[src/rtl/log2_pkg.sv]
// Shared types and width helpers for the sequential fixed-point log2 unit.
package log2_pkg;

    typedef enum logic [1:0] {
        IDLE,
        NORM,
        ITER,
        DONE
    } state_t;

    function automatic int calc_iw(input int width);
        return $clog2(width);
    endfunction

    function automatic int calc_rw(input int width, input int frac);
        return $clog2(width) + frac;
    endfunction

endpackage

[src/rtl/log2_lod.sv]
// Combinational leading-one detector: index of the highest set bit plus a found flag.
module log2_lod
    import log2_pkg::*;
#(
    parameter int WIDTH = 8,
    localparam int IW = calc_iw(WIDTH)
) (
    input  logic [WIDTH-1:0] number,
    output logic [IW-1:0]    index,
    output logic             found
);

    // Ascending scan so the highest set bit wins.
    always_comb begin
        index = '0;
        for (int i = 0; i < WIDTH; i++) begin
            if (number[i]) begin
                index = IW'(i);
            end
        end
    end

    assign found = |number;

endmodule

[src/rtl/log2_seq.sv]
// Sequential unsigned log2: integer part from a leading-one detector, fraction bits
// produced MSB first by repeated squaring of the normalised mantissa.
module log2_seq
    import log2_pkg::*;
#(
    parameter int WIDTH = 8,
    parameter int FRAC  = 4,
    localparam int IW = calc_iw(WIDTH),
    localparam int RW = calc_rw(WIDTH, FRAC)
) (
    input  logic             clk,
    input  logic             reset,
    input  logic             in_valid,
    output logic             in_ready,
    input  logic [WIDTH-1:0] number,
    output logic             out_valid,
    input  logic             out_ready,
    output logic [RW-1:0]    result,
    output logic             zero
);

    localparam int FW   = FRAC + 1;
    localparam int CW   = $clog2(FRAC + 2);
    localparam int LAST = (FRAC > 0) ? FRAC - 1 : 0;

    state_t             state_reg, state_next;
    logic [WIDTH-1:0]   number_reg;
    logic [WIDTH-1:0]   m_reg;
    logic [IW-1:0]      int_reg;
    logic [FW-1:0]      frac_reg;
    logic [CW-1:0]      cnt_reg;
    logic               zero_flag_reg;
    logic               out_valid_reg;
    logic [RW-1:0]      result_reg;
    logic               zero_reg;

    logic [IW-1:0]      lod_index;
    logic               lod_found;
    logic [IW-1:0]      shift;
    logic [2*WIDTH-1:0] prod;
    logic [WIDTH:0]     prod_top;
    logic [RW-1:0]      assembled;

    log2_lod #(.WIDTH(WIDTH)) u_lod (
        .number (number_reg),
        .index  (lod_index),
        .found  (lod_found)
    );

    assign shift     = IW'(WIDTH - 1) - lod_index;
    assign prod      = {{WIDTH{1'b0}}, m_reg} * {{WIDTH{1'b0}}, m_reg};
    // prod_top[WIDTH] is the overflow bit; the two candidate mantissas are its neighbours.
    assign prod_top  = (WIDTH + 1)'(prod >> (WIDTH - 1));
    assign assembled = (RW'(int_reg) << FRAC) | RW'(frac_reg);

    always_ff @(posedge clk or negedge reset) begin
        if (!reset) begin
            state_reg <= IDLE;
        end else begin
            state_reg <= state_next;
        end
    end

    always_comb begin
        state_next = state_reg;
        in_ready   = 1'b0;
        case (state_reg)
            IDLE: begin
                in_ready = 1'b1;
                if (in_valid) begin
                    state_next = NORM;
                end
            end
            NORM: begin
                if (FRAC == 0 || !lod_found) begin
                    state_next = DONE;
                end else begin
                    state_next = ITER;
                end
            end
            ITER: begin
                if (cnt_reg == CW'(LAST)) begin
                    state_next = DONE;
                end
            end
            DONE: begin
                if (out_valid_reg && out_ready) begin
                    state_next = IDLE;
                end
            end
            default: state_next = IDLE;
        endcase
    end

    always_ff @(posedge clk or negedge reset) begin
        if (!reset) begin
            number_reg    <= '0;
            m_reg         <= '0;
            int_reg       <= '0;
            frac_reg      <= '0;
            cnt_reg       <= '0;
            zero_flag_reg <= 1'b0;
            out_valid_reg <= 1'b0;
            result_reg    <= '0;
            zero_reg      <= 1'b0;
        end else begin
            case (state_reg)
                IDLE: begin
                    if (in_valid) begin
                        number_reg <= number;
                    end
                end
                NORM: begin
                    int_reg       <= lod_index;
                    m_reg         <= number_reg << shift;
                    zero_flag_reg <= !lod_found;
                    frac_reg      <= '0;
                    cnt_reg       <= '0;
                end
                ITER: begin
                    frac_reg <= (frac_reg << 1) | FW'(prod_top[WIDTH]);
                    m_reg    <= prod_top[WIDTH] ? prod_top[WIDTH:1] : prod_top[WIDTH-1:0];
                    cnt_reg  <= cnt_reg + 1'b1;
                end
                DONE: begin
                    // First DONE cycle publishes the result; it then holds until taken.
                    if (!out_valid_reg) begin
                        out_valid_reg <= 1'b1;
                        result_reg    <= assembled;
                        zero_reg      <= zero_flag_reg;
                    end else if (out_ready) begin
                        out_valid_reg <= 1'b0;
                    end
                end
                default: ;
            endcase
        end
    end

    assign out_valid = out_valid_reg;
    assign result    = result_reg;
    assign zero      = zero_reg;

endmodule

[config.mk]
export PLATFORM = asap7
export DESIGN_NAME = log2_seq
export DESIGN_NICKNAME = d
export VERILOG_FILES = /design/src/rtl/log2_pkg.sv /design/src/rtl/log2_lod.sv /design/src/rtl/log2_seq.sv
export SDC_FILE = /design/constraint.sdc
export NUM_CORES = 1
export LEC_CHECK = 0
export ABC_CLOCK_PERIOD_IN_PS = 930
export BUFFER_PORTS_ARGS = -buffer_cell BUFx2_ASAP7_75t_R
export CORE_AREA = 1 1 10.2 10.4
export CORNER = BC
export DETAILED_ROUTE_END_ITERATION = 6
export DIE_AREA = 0 0 11.2 11.4
export GPL_ROUTABILITY_DRIVEN = 1
export GPL_TIMING_DRIVEN = 0
export PLACE_DENSITY = 0.89
export SETUP_SLACK_MARGIN = 30.0
export SYNTH_ARGS = -nofsm -noshare
export SYNTH_HDL_FRONTEND = slang
export SYNTH_SLANG_ARGS = --single-unit
[constraint.sdc]
# times in ps, capacitances in fF
create_clock -name clk -period 930 [get_ports clk]
set_input_delay 186 -clock clk [delete_from_list [all_inputs] [get_ports clk]]
set_output_delay 186 -clock clk [all_outputs]
set_load 0.5 [all_outputs]
==> summary.txt, run 1 <==
STA
  • Unrepaired setup endpoints after global routing: no
  • WHS: 40.69 ps
  • Endpoints failing setup: 0
  • Fmax: 1928 MHz
  • Final Cycle Share: 0.5578
  • Slew Limit Fails: 0
  • Minimum clock period: 518.8 ps
  • Slew headroom: 0.6147
  • Worst Tran Pin Value: 123.3 ps
  • Final setup skew: 4.320 ps
  • Setup TNS: 0 ps
  • Final Hold Violating Endpoints: 0

Synth
  • Post-synthesis sequential area ratio: 0.2854
  • #FFs+latches synth: 39
  • Yosys warning count: 1
  • Syn_area_per_cell: 0.1254 um2
  • Synth Instances: 413
  • Synthesized area: 51.80 um2
  • Count of different cell masters after synthesis: 40
  • Async S/R FF share, synth: 1.000
  • Top FF cell, synth: DFFASRHQNx1

Floorplanning
  • Chip height: 11.40 um
  • Std-Cell Rows: 34
  • Die Wd: 11.20 um
  • Ports: 22
  • Die Area: 127.7 um2
  • Initial core utilization: 0.6183
  • Core area: 83.78 um2

Cells and area
  • Final core occ: 0.6902
  • Diode count: 0
  • Area grow syn2layout: 11.62%
  • Share of layout cells above drive strength 1: 0.3167
  • Final net count: 505

Worst setup path
  • Max incr delay on CP: 64 ps
  • CP Buf/Inv Count: 3
  • CP Data Arrival Time: 548 ps
  • Worst-path cell chain: BUFx2 > NOR2x1 > XNOR2x2 > XNOR2x2 > FAx1 > INVx1 > FAx1 > INVx1 > FAx1 > MAJx2 > MAJx2 > AOI22x1 > NOR2x1 > FAx1 > OA21x2 > AO21x1 > OA21x2
  • Crit start category: register
  • Slowest stage cell, crit path: FAx1
  • Critical Path RT: 959 ps
  • Most used cell, CP: FAx1
  • Crit path max-delay family: adder cells
  • Crit end category: register
  • Worst-path fanout max: 10
  • Crit Path Category: register to register

Run status
  • Status: complete, no violations

Drt
  • DR DRC count: 0
  • Vias/cell: 6.920
  • DRT Pass-1 Iters: 3
  • Routed Antenna Nets: 0
  • Final WL: 918 um
  • Vias: 3792
  • Wire per inst: 1.675 um
  • DRT iter0 DRCs: 142

CTS
  • CTS buffer count: 5
  • Clock latency at the later pin of the worst-skew pair: 40 ps
  • CTS Hold Buffers Added: 0
  • Clock Root Buffer: BUFx2
  • CTS Buffer Depth: 2
  • CTS tree: built
  • Resized cells post-CTS: 0
  • Sink Count: 39
  • Clock slew at reported path FFs: 27 ps
  • Post-CTS setup buffers: 0
  • CTS H-tree depth: 2

Run
  • Max cap viols: 0

GRT
  • Largest net degree at the start of global routing: 40
  • First-pass GRT wire length: 1588 um
  • GRT Overall Usage: 0.09167
  • GR Overflow Total: 0
  • Number of global-route vias before repair: 3503

Place
  • Buffers on Ports: 21
  • Post-DP HPWL: 736.6 um
  • Placer congestion estimate: 0.5624

Worst hold path
  • Min-delay worst type: register to register
-- logic make-up (layout without fill, tap and decap cells) --
| kind of cell | count (synthesis) | in the layout | share of synthesized area |
|---|---|---|---|
| xor gates and xnor gates | 20 | 20 | 0.06276 |
| AOI/OAI and AO/OA | 124 | 124 | 0.2620 |
| and+or+nand+nor | 122 | 122 | 0.2117 |
| DFF | 39 | 39 | 0.2854 |
| buffers and inverters | 80 | 109 | 0.08922 |
| adders and majority gates | 27 | 27 | 0.08809 |
| other | 1 | 39 | 0.0008444 |
-- metal layers --
layer / routed length (um) / up-vias / track usage
M1: - / 1449 / -
M2: 314 / 2073 / 0.2202
M3: 488 / 251 / 0.1905
M4: 102 / 19 / 0.02096
M5: 13 / 0 / 0.01369
M6: 0 / 0 / 0
M7: 0 / - / 0
-- cells in the mapped netlist, drive strengths merged (2+ instances only) --
master | number | share of area
INV | 57 | 0.049
NAND2 | 23 | 0.039
AOI21 | 10 | 0.023
DFFASRHQN | 39 | 0.29
OR3 | 13 | 0.022
XOR2 | 6 | 0.019
AO22 | 4 | 0.010
AOI211 | 2 | 0.0068
OAI21 | 5 | 0.011
OR2 | 12 | 0.022
NOR2 | 37 | 0.065
OA21 | 26 | 0.051
AOI221 | 2 | 0.0079
AO21 | 47 | 0.079
AND2 | 11 | 0.019
OR4 | 2 | 0.0039
OAI22 | 2 | 0.0056
OA211 | 12 | 0.027
AND3 | 20 | 0.034
FA | 14 | 0.055
XNOR2 | 14 | 0.044
AO32 | 7 | 0.016
BUF | 23 | 0.040
AND4 | 4 | 0.0079
MAJ | 13 | 0.033
AO221 | 2 | 0.0056
-- cell type report --
| type | count | area [um2] |
|---|---|---|
| tie cells | 39 | 1.706 |
| repair buffers | 21 | 1.531 |
| well taps | 68 | 1.983 |
| fillers | 425 | 25.95 |
| multi-input cells | 293 | 32.35 |
| plain buffers | 23 | 2.070 |
| clock buffers | 7 | 0.7727 |
| clock inverters | 1 | 0.07290 |
| inverters | 57 | 2.552 |
| flip-flops and latches | 39 | 14.78 |
-- cells in the final DEF, fill, tap and decap left out, types with 10 or more instances in the layout --
cell type,netlist,layout
AND2x2,11,11
AND3x1,20,20
AO21x1,47,47
AOI21x1,10,10
BUFx2,16,42
DFFASRHQNx1,39,39
FAx1,14,14
INVx1,54,54
MAJx2,13,13
NAND2x1,23,23
NOR2x1,35,35
OA211x2,12,12
OA21x2,26,26
OR2x2,11,11
OR3x1,13,13
TIEHIx1,1,39
XNOR2x2,12,12
-- worst paths after layout --
| path | startpoint | to | slack, ps | cells past startpoint |
|---|---|---|---|---|
| min in group asynchronous | reset | result[2] | 164 | 1 |
| max reg2reg | m_reg[7] | m_reg[4] | 411 | 17 |
| min reg2reg | result[4] | result[4] | 41 | 1 |
| min | result[4] | result[4] | 41 | 1 |
| max | m_reg[7] | m_reg[4] | 411 | 17 |
| max in group asynchronous | reset | m_reg[1] | 739 | 1 |
-- worst reg2reg max path, delay by kind of cell (launching register included) --
family                   cells  stage delay [ps]
XOR/XNOR                     2               54
flip-flops                   1               50
AND/OR/NAND/NOR              2               40
adder cells (fa/ha/maj)      6              245
buffers and inverters        3               57
AO/OA/AOI/OAI                4               63
-- metrics by stage --
step | instances | setup WS, ps | instance area [um2]
CTS | 548 | 415.2 | 57.82
floorplan | 451 | 450.4 | 53.46
finish | 548 | 411.2 | 57.82
global route | 548 | 395.3 | 57.82
detailed placement | 540 | 418.0 | 56.98
global placement | 540 | 426.1 | 56.98
Power of run 1 is left out: the tool's default activity adds up to more than one toggle a clock period on the data nets, which glitch-free logic cannot reach.
==> run 2, diff against run 1 <==
- ABC_CLOCK_PERIOD_IN_PS: 930 -> 520
- CORE_AREA: 1 1 10.2 10.4 -> 1 1 10.3 10.5
- DIE_AREA: 0 0 11.2 11.4 -> 0 0 11.3 11.5
- PLACE_DENSITY: 0.89 -> 0.87
- clock period: 930 -> 520 ps (I/O delays scaled with it)
==> run 2 against run 1 <==
Effect of this change:
- maximum frequency increased by 6.3%
- worst setup slack got worse by 380 ps
- register-to-register slack got worse by 380 ps
- routed wire length increased by 4.9%
- final cell count increased by 3.5%
- global-route usage decreased by 0.24 points
- count of clock-buffer cells in the layout unchanged
- sequential share of layout area decreased by 0.89 points
- clock skew decreased by 0.99 ps
==> summary.txt, run 2 (synthesis gave the netlist of run 1 again) <==
Run status
  • Status: complete, no violations

STA
  • Worst Tran Pin Value: 124.9 ps
  • Slew headroom: 0.6098
  • Minimum clock period: 487.9 ps
  • Unrepaired setup endpoints after global routing: yes
  • Endpoints failing setup: 0
  • Setup TNS: 0 ps
  • Final setup skew: 3.333 ps
  • Final Cycle Share: 0.9383
  • Fmax: 2050 MHz
  • Final Hold Violating Endpoints: 0
  • Slew Limit Fails: 0

Cells and area
  • Register area: 14.78 um2
  • Final net count: 524
  • Share of layout cells above drive strength 1: 0.3507
  • Most common library cell in the layout ignoring fill and taps: INVx1
  • Area grow syn2layout: 15.65%
  • Diode count: 0
  • Filler cell count: 452
  • Most frequent cells in the layout: 54 x INVx1, 47 x AO21x1, 40 x BUFx2, 39 x DFFASRHQNx1, 39 x TIEHIx1
  • Area taken by multi-input logic gates: 32.59 um2

Drt
  • Wire per inst: 1.698 um
  • Vias: 3918
  • Final WL: 963 um
  • DRT iter0 DRCs: 111
  • DR DRC count: 0
  • DRT Pass-1 Iters: 4
  • Vias/cell: 6.910
  • Routed Antenna Nets: 0

Floorplanning
  • Die Wd: 11.30 um
  • Initial core utilization: 0.6111
  • Chip height: 11.50 um
  • Die Area: 130.0 um2
  • Std-Cell Rows: 34
  • Core area: 84.77 um2
  • Ports: 22

Worst setup path
  • CP Data Arrival Time: 517 ps
  • Crit Path Category: register to register
  • Worst-path cell chain: BUFx6f > BUFx12f > NOR2x2 > XNOR2x2 > XNOR2x2 > FAx1 > INVx1 > FAx1 > MAJx2 > FAx1 > MAJx2 > MAJx2 > MAJx2 > AOI22x1 > NOR2x1 > FAx1 > XOR2x2 > OA21x2 > AO21x1 > AO21x1
  • Crit path to: m_reg[5]
  • FF-to-FF setup slack: 32 ps
  • R2R depth: 20
  • Worst-path fanout max: 7
  • R2R Path Start: m_reg[5]
  • Slowest stage cell, crit path: DFFASRHQNx1
  • Max incr delay on CP: 47 ps
  • Crit. Startpoint: m_reg[5]
  • Critical Path RT: 550 ps
  • Crit end category: register
  • Crit start category: register
  • FF-to-FF End: m_reg[5]

GRT
  • M3 usage: 0.1855
  • GR Overflow Total: 0
  • GRT Overall Usage: 0.08926
  • Largest net degree at the start of global routing: 40
  • GRT busiest layer: M2
  • M2 GRT Util: 0.2167
  • First-pass GRT wire length: 1565 um
  • Number of global-route vias before repair: 3536
  • M4 usage: 0.02052

Worst hold path
  • Min-delay worst type: register to register
  • Min-Delay Startpoint: result[4]

CTS
  • CTS H-tree depth: 2
  • Clock slew at reported path FFs: 27 ps
  • Clock Root Buffer: BUFx2
  • Sink Count: 39
  • CTS Hold Buffers Added: 0
  • CTS tree: built
  • CTS buffer count: 5
  • CTS Buffer Depth: 2
  • Clock latency at the later pin of the worst-skew pair: 39 ps

Place
  • Buffers on Ports: 21
  • Post-DP HPWL: 729.7 um
  • Placer congestion estimate: 0.5656

Run
  • Max cap viols: 0
## run 2: changes by cell type in the layout (fill, tap and decap cells not counted), moves of 2 or more
| cell | delta |
|---|---|
| BUFx3 | +19 |
| NOR2x1 | -4 |
| NOR2x2 | +4 |
| BUFx2 | -2 |
## run 2: routing by layer
metal	vias to the layer above	wire length, um	share of wire
M7	-	0	0
M6	0	0	0
M5	0	13	0.013
M4	20	111	0.12
M3	253	515	0.53
M2	2157	322	0.33
M1	1488	-	-
## run 2: worst min path at each step
| stage | slack [ps] | to | depth (start not counted) |
|---|---|---|---|
| after floorplan | 38 | result[4] | 1 |
| after global placement | 39 | result[4] | 1 |
| after detailed placement | 40 | result[4] | 1 |
| after CTS | 40 | result[4] | 1 |
| after global routing | 43 | frac_reg[4] | 1 |
| final | 41 | result[4] | 1 |
## run 2: timing repair
item	4_1_cts	5_1_grt
gates cloned	0	0
pin swaps	4	14
setup buffers	4	15
endpoints found under the setup margin	3	3
resized for setup	4	6
## run 2: worst max-delay path, delay by kind of cell, from the launching register on
kind / cells / cell delay [ps]
buffers and inverters: 3 / 47
adder cells (fa/ha/maj): 8 / 216
AND/OR/NAND/NOR: 2 / 24
XOR/XNOR: 3 / 83
AO/OA/AOI/OAI: 4 / 54
flip-flops: 1 / 47
## run 2: final cells by class
cell class / count / area share
multi-input combinational: 293 / 0.5439
sequential: 39 / 0.2468
timing repair buffer: 40 / 0.05330
inverter: 57 / 0.04259
buffer: 23 / 0.03845
tap: 68 / 0.03310
tie: 39 / 0.02847
clock buffer: 7 / 0.01193
clock inverter: 1 / 0.001460
## run 2: through the flow
stage          hold slack (ps)  utilization  setup slack, ps  instances  cell area [um2]
6_report                 40.67       0.7067            32.09        567            59.91
5_1_grt                  42.53       0.7067            18.86        567            59.91
4_1_cts                  40.47       0.6880            32.65        552            58.32
3_5_place_dp             40.10       0.6722            9.231        540            56.98
3_3_place_gp             39.45       0.6722            15.62        540            56.98
2_1_floorplan            38.09            -            40.39        451            53.46
Power of run 2 is left out for the same reason.
==> run 3, diff against run 2 <==
- BUFFER_PORTS_ARGS: -buffer_cell BUFx2_ASAP7_75t_R -> not set
- CORE_AREA: 1 1 10.3 10.5 -> 1 1 15.5 15.7
- DIE_AREA: 0 0 11.3 11.5 -> 0 0 16.5 16.7
- DONT_BUFFER_PORTS: not set -> 1
- PLACE_DENSITY: 0.87 -> 0.47
==> run 3 against run 2 <==
Effect of this change:
- critical endpoint unchanged
- global-route usage shrank 4.1 points
- final area grew 1.4%
- via count shrank 5.2%
- highest routed layer unchanged
==> summary.txt, run 3 (synthesis gave the netlist of run 1 again) <==
Run status
  • Status: complete, no violations

Worst setup path
  • R2R depth: 19
  • FF-to-FF End: m_reg[5]
  • Worst-path fanout max: 7
  • CP Data Arrival Time: 507 ps
  • Crit. Startpoint: m_reg[6]
  • Crit end category: register
  • Crit path to: m_reg[5]
  • Critical Path RT: 550 ps
  • Crit Path Category: register to register
  • FF-to-FF setup slack: 43 ps
  • Crit start category: register
  • R2R Path Start: m_reg[6]

STA
  • Setup TNS: 0 ps
  • Endpoints failing setup: 0
  • Minimum clock period: 476.6 ps
  • Final Cycle Share: 0.9166
  • Slew headroom: 0.7069
  • Final setup skew: 2.584 ps
  • Worst Tran Pin Value: 93.79 ps
  • Slew Limit Fails: 0
  • Unrepaired setup endpoints after global routing: yes
  • Final Hold Violating Endpoints: 0
  • Fmax: 2098 MHz

Cells and area
  • Area grow syn2layout: 17.22%
  • Final net count: 513
  • Filler cell count: 970
  • Register area: 14.78 um2
  • Most frequent cells in the layout: 54 x INVx1, 47 x AO21x1, 39 x DFFASRHQNx1, 39 x TIEHIx1, 32 x BUFx3
  • Diode count: 0
  • Most common library cell in the layout ignoring fill and taps: INVx1
  • Area taken by multi-input logic gates: 32.59 um2
  • Share of layout cells above drive strength 1: 0.3361

Drt
  • Top sig layer: M5
  • M3 wire length: 524 um
  • Vias: 3715
  • Wl on M2: 480 um
  • Vias/cell: 6.233
  • Routed Antenna Nets: 0
  • DRT iter0 DRCs: 31
  • DR DRC count: 0
  • Final WL: 1070 um
  • Routed wl M4: 49 um
  • Wire per inst: 1.795 um
  • DRT Pass-1 Iters: 3

CTS
  • CTS buffer count: 5
  • CTS tree: built
  • Clock latency at the later pin of the worst-skew pair: 43 ps
  • Clock slew at reported path FFs: 19 ps
  • Sink Count: 39
  • CTS Hold Buffers Added: 0
  • CTS H-tree depth: 2
  • Clock Root Buffer: BUFx4
  • CTS Buffer Depth: 2

Floorplanning
  • Std-Cell Rows: 54
  • Chip height: 16.70 um
  • Initial core utilization: 0.2455
  • Ports: 22
  • Die Area: 275.6 um2
  • Die Wd: 16.50 um
  • Core area: 211.0 um2

GRT
  • Largest net degree at the start of global routing: 40
  • Number of global-route vias before repair: 3395
  • First-pass GRT wire length: 1732 um
  • GRT Overall Usage: 0.04788
  • GR Overflow Total: 0

Place
  • Post-DP HPWL: 809.7 um
  • Buffers on Ports: 0
  • Placer congestion estimate: 0.5378

Run
  • Max cap viols: 0

Worst hold path
  • Min-delay worst type: register to register
[run 3: worst min path at each step]
stage               from         to  slack, ps  cells past startpoint
6_report       result[4]  result[4]         40                      1
5_1_grt            reset  result[0]         39                      0
4_1_cts            reset  result[0]         40                      0
3_5_place_dp   result[4]  result[4]         40                      1
3_3_place_gp   result[4]  result[4]         40                      1
2_1_floorplan  result[4]  result[4]         38                      1
[run 3: what timing repair did]
action / in CTS / in global routing
pin swaps: 4 / 15
cloned: 0 / 0
endpoints found under the setup margin: 3 / 3
resized for setup: 5 / 11
setup buffers: 6 / 23
[run 3: routing by layer]
layer  GRT usage  up-vias
M7             0        -
M6             0        0
M5      0.007613        0
M4      0.009706       17
M3       0.09405      106
M2        0.1215     2127
M1             -     1465
[run 3: worst max-delay path, cell delays in order, from the launching register on]
cell and delay, ps:
DFFASRHQNx1 48, BUFx6f 20, NOR2x2 11, XNOR2x2 24, XNOR2x2 28, FAx1 38, INVx1 14, FAx1 38
MAJx2 23, FAx1 18, MAJx2 26, MAJx2 25, MAJx2 22, AOI22x1 13, NOR2x1 15, FAx1 21
XOR2x2 32, OA21x2 16, AO21x1 11, AO21x1 13
[run 3: stage by stage]
step                        util  cell area, um2  std cells  hold WS (ps)  setup slack, ps
after floorplan                -           53.46        451         38.09            40.39
after global placement    0.2683           56.61        559         39.72            8.466
after detailed placement  0.2683           56.61        559         40.24            5.101
after CTS                 0.2761           58.26        573         39.76            33.25
after global routing      0.2878           60.73        596         38.64            26.89
final                     0.2878           60.73        596         39.94            43.36
[run 3: layout make-up]
cell class / instances / area share
clock buffers: 6 / 0.01224
plain buffers: 23 / 0.04010
tie cells: 39 / 0.02809
repair buffers: 29 / 0.04274
clock inverters: 2 / 0.002881
multi-input cells: 293 / 0.5366
inverters: 57 / 0.04202
well taps: 108 / 0.05186
flip-flops and latches: 39 / 0.2435
Power of run 3 is left out for the same reason.
